`src/rtl/axi4lite_slave_regfile.sv`:
```
// AXI4-Lite slave register file: parametrised width/depth, per-register read-only mask,
// SLVERR on out-of-range or read-only writes, independent AW/W capture.
module axi4lite_slave_regfile #(
  parameter int                  DATA_WIDTH = 32,
  parameter int                  ADDR_WIDTH = 8,
  parameter int                  NUM_REGS   = 8,
  parameter logic [NUM_REGS-1:0] RO_MASK    = '0
) (
  input  logic                    ACLK,
  input  logic                    ARESETN,
  input  logic [ADDR_WIDTH-1:0]   AWADDR,
  input  logic                    AWVALID,
  output logic                    AWREADY,
  input  logic [DATA_WIDTH-1:0]   WDATA,
  input  logic [DATA_WIDTH/8-1:0] WSTRB,
  input  logic                    WVALID,
  output logic                    WREADY,
  output logic [1:0]              BRESP,
  output logic                    BVALID,
  input  logic                    BREADY,
  input  logic [ADDR_WIDTH-1:0]   ARADDR,
  input  logic                    ARVALID,
  output logic                    ARREADY,
  output logic [DATA_WIDTH-1:0]   RDATA,
  output logic [1:0]              RRESP,
  output logic                    RVALID,
  input  logic                    RREADY
);

  localparam int         STRB_W      = DATA_WIDTH / 8;
  localparam int         ADDR_LSB    = $clog2(STRB_W);
  localparam int         IDX_W       = ADDR_WIDTH - ADDR_LSB;
  localparam logic [1:0] RESP_OKAY   = 2'b00;
  localparam logic [1:0] RESP_SLVERR = 2'b10;

  logic                  ready_en_q;
  logic                  aw_held_q, aw_held_d;
  logic [IDX_W-1:0]      aw_idx_q, aw_idx_d;
  logic                  w_held_q, w_held_d;
  logic [DATA_WIDTH-1:0] w_data_q, w_data_d;
  logic [STRB_W-1:0]     w_strb_q, w_strb_d;
  logic                  bvalid_q, bvalid_d;
  logic [1:0]            bresp_q, bresp_d;
  logic                  rvalid_q, rvalid_d;
  logic [1:0]            rresp_q, rresp_d;
  logic [DATA_WIDTH-1:0] rdata_q, rdata_d;
  logic [DATA_WIDTH-1:0] regs_q [NUM_REGS];
  logic [DATA_WIDTH-1:0] regs_d [NUM_REGS];

  logic                  aw_hs, w_hs, ar_hs, commit;
  logic [IDX_W-1:0]      ar_idx;
  logic                  wr_in_range, wr_ro, wr_ok;
  logic                  rd_in_range;
  logic [DATA_WIDTH-1:0] rd_data;
  logic                  unused_addr_lsbs;

  assign AWREADY = ready_en_q && !aw_held_q && !bvalid_q;
  assign WREADY  = ready_en_q && !w_held_q && !bvalid_q;
  assign ARREADY = ready_en_q && !rvalid_q;
  assign BVALID  = bvalid_q;
  assign BRESP   = bresp_q;
  assign RVALID  = rvalid_q;
  assign RRESP   = rresp_q;
  assign RDATA   = rdata_q;

  assign aw_hs  = AWVALID && AWREADY;
  assign w_hs   = WVALID && WREADY;
  assign ar_hs  = ARVALID && ARREADY;
  assign commit = aw_held_q && w_held_q;
  assign ar_idx = ARADDR[ADDR_WIDTH-1:ADDR_LSB];

  // Sub-word address bits carry no meaning for a word-wide register file.
  assign unused_addr_lsbs = ^{AWADDR[ADDR_LSB-1:0], ARADDR[ADDR_LSB-1:0]};

  always_comb begin
    wr_in_range = 1'b0;
    wr_ro       = 1'b0;
    rd_in_range = 1'b0;
    rd_data     = '0;
    for (int i = 0; i < NUM_REGS; i++) begin
      if (int'(aw_idx_q) == i) begin
        wr_in_range = 1'b1;
        wr_ro       = RO_MASK[i];
      end
      if (int'(ar_idx) == i) begin
        rd_in_range = 1'b1;
        rd_data     = regs_q[i];
      end
    end
    wr_ok = wr_in_range && !wr_ro;
  end

  always_comb begin
    aw_held_d = aw_held_q;
    aw_idx_d  = aw_idx_q;
    w_held_d  = w_held_q;
    w_data_d  = w_data_q;
    w_strb_d  = w_strb_q;
    bvalid_d  = bvalid_q;
    bresp_d   = bresp_q;
    regs_d    = regs_q;

    if (aw_hs) begin
      aw_held_d = 1'b1;
      aw_idx_d  = AWADDR[ADDR_WIDTH-1:ADDR_LSB];
    end
    if (w_hs) begin
      w_held_d = 1'b1;
      w_data_d = WDATA;
      w_strb_d = WSTRB;
    end

    // Readies are low while both holds are set, so a commit never overlaps a new capture.
    if (commit) begin
      aw_held_d = 1'b0;
      w_held_d  = 1'b0;
      bvalid_d  = 1'b1;
      bresp_d   = wr_ok ? RESP_OKAY : RESP_SLVERR;
      for (int i = 0; i < NUM_REGS; i++) begin
        if (wr_ok && int'(aw_idx_q) == i) begin
          for (int b = 0; b < STRB_W; b++) begin
            if (w_strb_q[b]) regs_d[i][b*8 +: 8] = w_data_q[b*8 +: 8];
          end
        end
      end
    end else if (bvalid_q && BREADY) begin
      bvalid_d = 1'b0;
    end
  end

  always_comb begin
    rvalid_d = rvalid_q;
    rresp_d  = rresp_q;
    rdata_d  = rdata_q;
    if (ar_hs) begin
      rvalid_d = 1'b1;
      rdata_d  = rd_in_range ? rd_data : '0;
      rresp_d  = rd_in_range ? RESP_OKAY : RESP_SLVERR;
    end else if (rvalid_q && RREADY) begin
      rvalid_d = 1'b0;
    end
  end

  always_ff @(posedge ACLK or negedge ARESETN) begin
    if (!ARESETN) begin
      ready_en_q <= 1'b0;
      aw_held_q  <= 1'b0;
      aw_idx_q   <= '0;
      w_held_q   <= 1'b0;
      w_data_q   <= '0;
      w_strb_q   <= '0;
      bvalid_q   <= 1'b0;
      bresp_q    <= RESP_OKAY;
      rvalid_q   <= 1'b0;
      rresp_q    <= RESP_OKAY;
      rdata_q    <= '0;
      regs_q     <= '{default: '0};
    end else begin
      ready_en_q <= 1'b1;
      aw_held_q  <= aw_held_d;
      aw_idx_q   <= aw_idx_d;
      w_held_q   <= w_held_d;
      w_data_q   <= w_data_d;
      w_strb_q   <= w_strb_d;
      bvalid_q   <= bvalid_d;
      bresp_q    <= bresp_d;
      rvalid_q   <= rvalid_d;
      rresp_q    <= rresp_d;
      rdata_q    <= rdata_d;
      regs_q     <= regs_d;
    end
  end

endmodule
```
`config.mk`:
```
export PLATFORM = ihp-sg13g2
export DESIGN_NAME = axi4lite_slave_regfile
export DESIGN_NICKNAME = d
export VERILOG_FILES = /design/src/rtl/axi4lite_slave_regfile.sv
export SDC_FILE = /design/constraint.sdc
export NUM_CORES = 1
export LEC_CHECK = 0
export BUFFER_PORTS_ARGS = -buffer_cell sg13g2_buf_2
export CAP_MARGIN = 20
export CELL_PAD_IN_SITES_DETAIL_PLACEMENT = 1
export CELL_PAD_IN_SITES_GLOBAL_PLACEMENT = 2
export CORE_AREA = 18 18 271 274
export CTS_CLUSTER_DIAMETER = 120
export DETAILED_ROUTE_END_ITERATION = 10
export DIE_AREA = 0 0 289 292
export PLACE_DENSITY = 0.82
export SETUP_SLACK_MARGIN = 0.4
export SLEW_MARGIN = 20
export SYNTH_ARGS = -nofsm -noshare
export SYNTH_HDL_FRONTEND = slang
export SYNTH_SLANG_ARGS = --single-unit
```
`constraint.sdc`:
```
create_clock -name ACLK -period 1.8 [get_ports ACLK]
set_clock_uncertainty 0.15 [all_clocks]
set_input_delay 0.36 -clock ACLK [delete_from_list [all_inputs] [get_ports ACLK]]
set_output_delay 0.36 -clock ACLK [all_outputs]
set_load 0.02 [all_outputs]
```
---- Word-level counts from Yosys, hierarchy flattened ----
Index checks and enable logic that the tools add are counted.
word-level totals
  input port bits ......................... 59
  memories ................................ 0
  bits in writable memories ............... 0
  latch bits .............................. 0
  register bits ........................... 339
  ROM bits ................................ 0
operators by class
  bitwise operators ....................... 0
  reductions and logical operators ........ 61
  equality and inequality tests ........... 14
  multiplexer cells ....................... 35
  multiply operators ...................... 0
  shift-type cells ........................ 0
  div/mod/pow operators ................... 0
  $lt $le $gt $ge ......................... 0
  add/sub/neg operators ................... 0
operators with widths
  kind                number
  $mux 32             9
  $reduce_and 3->1    32
  $eq 6x4->1 const B  8
  $eq 6x3->1 const B  4
  $mux 1              24
  $logic_and 1x1->1   19
  $eq 6x2->1 const B  2
  $logic_not 6->1     2
  $reduce_bool 2->1   4
  $logic_not 1->1     4
  $mux 2              2

---- Depth between registers and ports, before layout ----
Gate-level depths: netlist (run 1).
  depth in word-level cells ............... 11
  mapped depth ............................ 8
  gate-level depth less buffers ........... 4

---- Worst setup path after synthesis (run 1) ----
No wires, ideal clock.
  path type ............................... input port to flip-flop
  start ................................... in ARADDR[4]
  end ..................................... reg rdata_q[31], in the netlist RDATA[31]
  path buffers ............................ 3
  data arrival time ....................... 1.132 ns
  cell stages on the path ................. 6
  path slack .............................. 0.388 ns
  required time ........................... 1.520 ns
  cells stage by stage .................... buf_4 buf_8 buf_2 mux4_1 a221oi_1 a22oi_1
between the ends
  cells in the longest elaborated chain, start to end .. 10
  elaborated cells on any way between the ends .. 25
RTL lines
  item                                                   RTL line  source
  from (decl)                                            21        input logic [ADDR_WIDTH-1:0] ARADDR,
  $logic_not 6->1                                        85        if (int'(ar_idx) == i) begin
  $mux 32 / $mux 1 (equally long branches) (8 in a row)  85
  $mux 32 *                                              137       rdata_d = rd_in_range ? rd_data : '0;
  to (signal assigned)                                   169       rdata_q <= rdata_d;
  to (decl)                                              46        logic [DATA_WIDTH-1:0] rdata_q, rdata_d;
Every way passes the cells marked *; elsewhere a longest branch is shown, timed or not.
A chain may end at the register's enable or synchronous reset.

---- Worst setup path after layout (run 1) ----
  start ................................... in ARADDR[2]
  end ..................................... reg rdata_q[21], in the netlist RDATA[21]
Same word-level chain as after synthesis.

==> results of run 1 <==
through the flow:
step | std cells | power (mW) | instance area, um^2 | utilization [%] | hold slack [ns]
finish | 1431 | 22.55 | 32550 | 50.91 | 0.07523
detailed placement | 1360 | 15.97 | 29600 | 46.29 | 0.1291
floorplan | 1173 | 15.18 | 28560 | - | 0.1420
CTS | 1426 | 22.52 | 32250 | 50.44 | 0.04127
global route | 1431 | 23.26 | 32550 | 50.91 | 0.03220
global placement | 1360 | 15.84 | 29600 | 46.29 | 0.1254
registers in the layout, summed over array words and instances (netlist names):
| name | count |
|---|---|
| w_held_q | 1 |
| aw_idx_q | 6 |
| RDATA | 32 |
| regs_q | 256 |
| RRESP | 1 |
| BRESP | 1 |
| RVALID | 1 |
| BVALID | 1 |
| w_strb_q | 4 |
| w_data_q | 32 |
| aw_held_q | 1 |
| ready_en_q | 1 |
layout make-up:
cell class	count	area (um^2)	share of cell area (%)
flip-flops and latches	337	16510	50.72
multi-input cells	667	10170	31.23
tie cells	3	21.77	0.06688
clock buffers	58	2435	7.480
inverters	36	196.0	0.6019
clock inverters	1	5.443	0.01672
repair buffers	329	3219	9.887
placed cells by master, fill, tap and decap left out, types with 2 or more instances in the layout:
master,instances
buf_16,50
nor4_2,3
mux2_1,370
inv_1,37
a21oi_1,10
a22oi_1,30
dfrbpq_1,336
nand2_2,4
and4_1,25
buf_4,30
nor2b_2,5
nand4_1,48
nand2b_1,11
and2_1,15
mux4_1,5
nor3_1,3
nand3_1,33
nand2_1,5
and3_1,9
nor2_2,14
tielo,2
or2_2,8
o21ai_1,9
nor3_2,3
buf_2,141
buf_8,28
a221oi_1,35
buf_1,137
nor2_1,15
and2_2,2
per-layer routing:
layer   GRT usage [%]  routed length, um  vias up
Metal5              0                  0        -
Metal4         0.1333               1116        0
Metal3          14.25              26260      176
Metal2          22.63              31770     5059
Metal1              -                  -     5020
synthesized netlist by cell type:
cell	number	area (um^2)
a21oi_1	10	90.72
a221oi_1	35	508.0
a22oi_1	30	325.5
and2_1	17	154.2
and3_1	10	127.0
and4_1	25	362.9
buf_1	20	145.2
buf_2	31	281.2
buf_4	63	914.5
buf_8	16	377.4
dfrbpq_1	337	16510
inv_1	36	196.0
mux2_1	370	6713
mux2_2	1	19.96
mux4_1	5	190.5
nand2_1	5	36.29
nand2_2	4	43.55
nand2b_1	12	108.9
nand3_1	33	299.4
nand4_1	48	522.5
nor2_1	19	137.9
nor2_2	10	108.9
nor2b_1	3	27.22
nor2b_2	3	38.10
nor3_1	4	36.29
nor3_2	2	32.66
nor4_1	1	10.89
nor4_2	2	43.55
o21ai_1	9	81.65
or2_1	9	81.65
tiehi	1	7.258
tielo	1	7.258
where the power goes:
part	internal, mW	switching [mW]
clock network	4.30	2.24
logic	1.46	1.45
registers	12.5	0.614
timing repair:
action | 4_1_cts | 5_1_grt
resized for setup | 20 | 54
hold buffers | 1 | 0
setup buffers | 6 | 5
endpoints found under the setup margin | 244 | 299
hold endpoints to repair | 1 | 0
pin swaps | 5 | 3
worst register-to-register path: stages (launching register included):
cell and delay, ns:
dfrbpq_1 0.20, nor2b_2 0.14, nand2_1 0.07, buf_4 0.14, buf_4 0.13, buf_1 0.12
a221oi_1 0.18, a22oi_1 0.12
logic make-up after synthesis:
logic type | Yosys count | synth area share (%)
other | 2 | 0.05086
buffers and inverters | 166 | 6.707
AO/OA/AOI/OAI | 84 | 3.524
flip-flops | 337 | 57.85
multiplexers | 376 | 24.26
AND/OR/NAND/NOR | 207 | 7.610
worst paths after layout:
kind,from,endpoint,slack (ns),depth (start not counted)
max,ARADDR[2],RDATA[21],0.35,8
min,WDATA[8],w_data_q[8],0.08,2
max reg2reg,ready_en_q,RDATA[21],0.41,7
min reg2reg,RDATA[25],RDATA[25],0.14,2
max in group asynchronous,ARESETN,w_data_q[15],0.75,4
min in group asynchronous,ARESETN,regs_q[251],0.28,2
==> results.cfg, run 1 <==
[cts]
cts_tree = built
root_buffer = buf_8
clkLatencyLatePin_ns = 0.33
clk_pin_slew_worst_paths_ns = 0.03
cts_buffer_depth = 3
cts_made_buffers = 52
cts.sink_count = 337
htree_levels = 3

[synthesis]
ys_seq_area_share_pct = 57.85
ys_seq_elements = 337
syn_area_per_cell_um2 = 24.35
synth.distinct_cells = 32
yosysWarnings = 1
syn_inst = 1172
synth_area_um2 = 28540

[drt]
wl_per_cell_um = 41.33
ant_nets = 0
via_count = 10260
drc = 0
drt_iter0_markers = 535
routed_wl_um = 59140
dr.pass1.iters = 5
via_per_inst = 7.166

[floorplanning]
start_util_pct = 44.63
pin_count = 100
die_h_um = 292
die_x_um = 289
die_area_um2 = 84390
core_area_um2 = 63940
tap_cells = 0
rows = 67

[setup_path]
worst-setup-path-type = input pin to flip-flop
path_buf_inv = 5
start_kind = input pin
cp.arrival_ns = 1.47
cp_top_family = buffers and inverters
crit_chain = buf_2 -> buf_2 -> buf_8 -> buf_4 -> buf_2 -> mux2_1 -> a221oi_1 -> a22oi_1
crit_path_end_kind = flip-flop
cpMaxStageDelayCell = a221oi_1
path_max_fanout = 8
required_ns = 1.83
max_stage_delay_ns = 0.24
crit_path_frequent_cell = buf_2

[pwr]
vdd_drop_max_mv = 13.48
powerDensity_nw_per_um2 = 692.7
p_leak_nw = 2097

[run_status]
status = finished clean

[grt]
grt_pass1_wl_um = 87540
grt-ovfl-total = 0
grt_usage_pct = 9.019
grt_pass1_vias = 11210
grt_max_degree = 9
antenna_found_initial = 0

[sta]
fin_crit_ns = 1.446
drv_fanout = 0
worst_slew_pin_slew_ns = 0.2788
setup_viol = 0
worst_slack_ns = 0.3544
hold_violations = 0
fin_tns_setup_ns = 0
slew_violations = 0
slew_headroom_pct = 88.88
rsz0062_at_grt = yes
period_share_pct = 80.31
clock.fmax_ghz = 0.6917

[placed_design]
gp_congestion = 0.4640
dp_hpwl_um = 42100
numPortBuffers = 93
dpl_worst_slack_ns = 0.05631

[hold_path]
hold_class = input pin to flip-flop

[final_layout]
nets = 1485
diodes = 0
area_delta_synth_final_pct = 14.06
nFillCells = 3727
drive_gt1_share_pct = 20.41

[run]
cap_viol_max_count = 0
Note: power is estimated with default switching activity, not from simulation.
==> inputs of run 2 (changes only) <==
==> constraint.sdc (replaced) <==
create_clock -name ACLK -period 1.45 [get_ports ACLK]
set_clock_uncertainty 0.15 [all_clocks]
set_input_delay 0.29 -clock ACLK [delete_from_list [all_inputs] [get_ports ACLK]]
set_output_delay 0.29 -clock ACLK [all_outputs]
set_load 0.02 [all_outputs]
==> run 2 against run 1 <==
Net effect: setup slack got worse by 0.25 ns; worst hold slack got worse by 0.032 ns; first-iteration DRC count decreased by 0.37%; register-to-register slack got worse by 0.31 ns; critical endpoint is now regs_q[54]; sequential power increased by 25%; utilization increased by 6.1 points; non-clock buffer count increased by 154; critical path depth decreased by 1; die area unchanged.
==> results.cfg, run 2 (synthesis results as in run 1) <==
[hold_path]
hold_class = input pin to flip-flop
whs_path_depth = 3
whs_endpoint = BVALID
holdCritStartpoint = BREADY

[final_layout]
drive_gt1_share_pct = 27.26
regMostFlops = regs_q
final_cell_mix = 370 x mux2_1, 292 x dfrbpq_1, 170 x buf_1
postLayoutCoreUtil_pct = 57.02
design_area_um2 = 36460
largest_register_ffs = 256
nFillCells = 3521
diodes = 0
nets = 1639
stdcell_count = 1585
layout_commonest_cell = mux2_1
area_delta_synth_final_pct = 27.74

[setup_path]
start_kind = flip-flop
required_ns = 1.51
cp.arrival_ns = 1.40
cpMaxStageDelayCell = dfrbpq_2
worst-setup-path-type = flip-flop to flip-flop
path_buf_inv = 3
reg2reg_to = regs_q[54]
cp_top_family = simple AND/OR/NAND/NOR gates
r2r_slack_ns = 0.10
max_stage_delay_ns = 0.19
crit_path_end_kind = flip-flop
r2r_cells = 7
crit_chain = nor2b_2 -> buf_1 -> nand3_1 -> buf_8 -> nor2_2 -> buf_8 -> mux2_1
r2r-start = aw_idx_q[1]
crit_path_frequent_cell = buf_8
path_max_fanout = 8

[cts]
cts_tree = built
clkLatencyLatePin_ns = 0.33
clk_pin_slew_worst_paths_ns = 0.03
cts.sink_count = 337
root_buffer = buf_8
cts_buffer_depth = 3
htree_levels = 3
cts_made_buffers = 52

[grt]
grt_pass1_vias = 11850
grt_pass1_wl_um = 92970
antenna_found_initial = 0
grt_usage_pct = 9.543
grt-ovfl-total = 0
grt_max_degree = 9

[pwr]
seqPwrFrac_pct = 56.2
p_sw_mw = 5.645
clkPwrFrac_pct = 27.9
vdd_drop_max_mv = 10.05
p_leak_nw = 1937
internal_power_mw = 23.47
powerDensity_nw_per_um2 = 798.7
swShare_pct = 19.38
finalPower_mw = 29.12
comb_power_share_pct = 15.9

[sta]
clock.fmax_ghz = 0.7428
worst_slack_ns = 0.1038
period_share_pct = 92.84
drv_fanout = 0
hold_violations = 0
setup_viol = 0
fin_tns_setup_ns = 0
fin_crit_ns = 1.346
slew_headroom_pct = 90.41
rsz0062_at_grt = yes
worst_slew_pin_slew_ns = 0.2404
slew_violations = 0
hold_ws_ns = 0.04288

[drt]
routed_wl_um = 63040
dr.pass1.iters = 5
ant_nets = 0
via_per_inst = 6.864
wl_per_cell_um = 39.77
via_count = 10880
drc = 0
drt_iter0_markers = 533

[floorplanning]
die_area_um2 = 84390
core_area_um2 = 63940
start_util_pct = 44.63
die_h_um = 292
rows = 67
pin_count = 100
die_x_um = 289
tap_cells = 0

[placed_design]
place_area_um2 = 30750
dpl_worst_slack_ns = -0.05211
dp_hpwl_um = 43080
gp_congestion = 0.4641
place_inst = 1395
numPortBuffers = 93

[run_status]
status = finished clean

[run]
cap_viol_max_count = 0
## run 2: tightest hold or removal path, stage by stage
cell and delay, ns:
buf_2 0.05, nand2b_1 0.07, nand2b_1 0.06
## run 2: area by class of cell
| class | count | area (um^2) | area share (%) |
|---|---|---|---|
| clock buffer | 58 | 2435 | 6.679 |
| clock inverter | 1 | 5.443 | 0.01493 |
| inverter | 36 | 196.0 | 0.5375 |
| multi-input combinational | 667 | 10260 | 28.13 |
| sequential | 337 | 16590 | 45.51 |
| tie | 3 | 21.77 | 0.05972 |
| timing repair buffer | 483 | 6955 | 19.08 |
## run 2: routing by layer
layer   vias to the layer above  routed length (um)  track usage, %  part of all wire, %
Metal5                        -                   0               0                    0
Metal4                        2                1764          0.3385                  2.8
Metal3                      200               27160           14.77                   43
Metal2                     5339               34120           24.15                   54
Metal1                     5339                   -               -                    -
## run 2: worst max-delay path by stage
stage / depth (start not counted) / from / endpoint / slack [ns]
after floorplan: 6 / ARADDR[4] / RDATA[10] / 0.20
after global placement: 7 / ARADDR[4] / RDATA[28] / -0.03
after detailed placement: 7 / ARADDR[4] / RDATA[27] / -0.05
after CTS: 3 / BVALID / AWREADY / 0.11
after global routing: 7 / aw_idx_q[1] / regs_q[55] / 0.05
final: 7 / aw_idx_q[1] / regs_q[54] / 0.10
## run 2: power groups by stage
stage          sequential, mW  combinational (mW)  clock (mW)
2_1_floorplan            16.2                2.86           0
3_3_place_gp             16.3                3.47           0
3_5_place_dp             16.4                3.60           0
4_1_cts                  16.4                4.36        8.12
5_1_grt                  16.5                5.00        8.47
6_report                 16.4                4.63        8.13
## run 2: timing repair
item | CTS | global route
hold buffers | 42 | 1
resized for setup | 184 | 40
pin swaps | 37 | 25
setup buffers | 63 | 25
endpoints found under the hold margin | 42 | 1
setup endpoints to repair | 370 | 372
==> inputs of run 3 (changes only) <==
==> constraint.sdc (replaced) <==
create_clock -name ACLK -period 1.45 [get_ports ACLK]
set_clock_uncertainty 0.15 [all_clocks]
set_input_delay 0.29 -clock ACLK [delete_from_list [all_inputs] [get_ports ACLK]]
set_output_delay 0.29 -clock ACLK [all_outputs]
set_load 0.1 [all_outputs]
==> run 3 against run 2 <==
Net effect: critical path depth up 1; first-iteration DRC count up 2.4%; final area up 2.5%; cell count up 1.6%; power up 3.5%; clock power about the same; sequential cell count unchanged; setup slack worse by 0.031 ns; global-route usage about the same; sequential power about the same; non-clock buffer count up 25.
==> results.cfg, run 3 (synthesis results as in run 1) <==
[floorplanning]
die_x_um = 289
tap_cells = 0
die_area_um2 = 84390
core_area_um2 = 63940
rows = 67
die_h_um = 292
start_util_pct = 44.63
pin_count = 100

[drt]
wl_metal4_um = 1212
routed_wl_um = 63230
drc = 0
via_count = 10910
wl_metal3_um = 27310
drt_iter0_markers = 546
wl_per_cell_um = 39.27
via_per_inst = 6.773
metal2_length_um = 34670
ant_nets = 0
dr.pass1.iters = 4

[setup_path]
start_kind = flip-flop
r2r_cells = 8
reg2reg_to = aw_idx_q[4]
cp.arrival_ns = 1.44
worst-setup-path-type = flip-flop to flip-flop
r2r_slack_ns = 0.07
r2r-start = BVALID
path_max_fanout = 7
worstSetupEndpoint = aw_idx_q[4]
required_ns = 1.51
crit_path_start = BVALID
crit_path_end_kind = flip-flop

[grt]
grt_usage_pct = 9.563
grt_pass1_wl_um = 93750
grt_pass1_vias = 12020
grt_max_degree = 9
grt-ovfl-total = 0
antenna_found_initial = 0

[sta]
drv_fanout = 0
slew_headroom_pct = 90.10
worst_slew_pin_slew_ns = 0.2482
slew_violations = 0
setup_viol = 0
hold_violations = 0
period_share_pct = 94.94
clock.fmax_ghz = 0.7264
rsz0062_at_grt = yes
fin_crit_ns = 1.377

[cts]
cts.sink_count = 337
cts_tree = built
htree_levels = 3
clk_pin_slew_worst_paths_ns = 0.03
cts_buffer_depth = 3
cts_made_buffers = 52
clkLatencyLatePin_ns = 0.33
root_buffer = buf_8

[placed_design]
numPortBuffers = 93
gp_congestion = 0.4959
dp_hpwl_um = 41930
place_area_um2 = 30770

[final_layout]
nets = 1664
drive_gt1_share_pct = 27.58
area_delta_synth_final_pct = 30.96
diodes = 0
design_area_um2 = 37380
largest_register_ffs = 256
regMostFlops = regs_q
multiInputGateArea_um2 = 10270
layout_commonest_cell = mux2_1
nFillCells = 3484
seq_area_um2 = 16590
final_cell_mix = 370 x mux2_1, 292 x dfrbpq_1, 187 x buf_1

[pwr]
finalPower_mw = 30.14
swShare_pct = 21.07
powerDensity_nw_per_um2 = 806.4
p_leak_nw = 1894
seqPwrFrac_pct = 54.4
clkPwrFrac_pct = 26.9
internal_power_mw = 23.79
comb_power_share_pct = 18.7
vdd_drop_max_mv = 8.429
p_sw_mw = 6.351

[run_status]
status = finished clean

[hold_path]
hold_class = input pin to async pin

[run]
cap_viol_max_count = 0
## run 3: cell types whose count changed in the layout (fill, tap and decap cells not counted), moves of 3 or more
| cell | change |
|---|---|
| buf_1 | +17 |
| buf_16 | +24 |
| buf_2 | -10 |
| buf_4 | +8 |
| buf_8 | -15 |
| nand2_1 | -3 |
| nand2_2 | +3 |
## run 3: per-layer routing
metal   GRT usage [%]  vias to the layer above  part of all wire, %
Metal1              -                     5402                    -
Metal2          24.05                     5318                   55
Metal3          15.05                      183                   43
Metal4         0.1692                        2                  1.9
Metal5              0                        -                0.057
## run 3: how the worst min path moves through the flow
stage	from	end	slack, ns	depth (start not counted)
after floorplan	w_held_q	w_held_q	0.14	2
after global placement	RDATA[23]	RDATA[23]	0.13	2
after detailed placement	RDATA[13]	RDATA[13]	0.13	2
after CTS	ARESETN	RDATA[30]	0.11	1
after global routing	ARESETN	RDATA[30]	0.11	1
final	ARESETN	RDATA[30]	0.12	1
## run 3: critical path: stages (launching register included)
cell and delay (ns):
dfrbpq_2 0.19, nand2b_2 0.13, nor2_2 0.12, buf_1 0.11
buf_1 0.07, buf_1 0.07, buf_1 0.07, and2_2 0.16
mux2_1 0.19
## run 3: power by group through the flow
stage | logic [mW] | clock network, mW | registers (mW)
after floorplan | 2.89 | 0 | 16.7
after global placement | 4.08 | 0 | 16.3
after detailed placement | 4.19 | 0 | 16.4
after CTS | 5.16 | 8.12 | 16.4
after global routing | 6.00 | 8.48 | 16.6
final | 5.63 | 8.12 | 16.4
## run 3: timing repair
action | in CTS | in global routing
resized for setup | 261 | 50
setup endpoints to repair | 376 | 373
pin swaps | 31 | 24
hold buffers | 44 | 0
hold endpoints to repair | 44 | 0
setup buffers | 81 | 28
## run 3: area by class of cell
type                       count  area share [%]
timing repair buffer         508           21.01
clock buffer                  58           6.515
clock inverter                 1         0.01456
multi-input combinational    667           27.49
inverter                      36          0.5243
tie                            3         0.05825
sequential                   337           44.39
## run 3: through the flow
| stage | cells | utilization [%] | TNS [ns] | hold WS [ns] | setup slack, ns |
|---|---|---|---|---|---|
| finish | 1610 | 58.45 | 0 | 0.1205 | 0.07331 |
| global route | 1610 | 58.45 | 0 | 0.1066 | 0.01011 |
| CTS | 1582 | 57.16 | 0 | 0.1079 | 0.1252 |
| detailed placement | 1398 | 48.12 | -2.694 | 0.1301 | -0.1238 |
| global placement | 1397 | 48.11 | -1.878 | 0.1252 | -0.08539 |
| floorplan | 1173 | - | -5.448 | 0.1445 | -0.1525 |
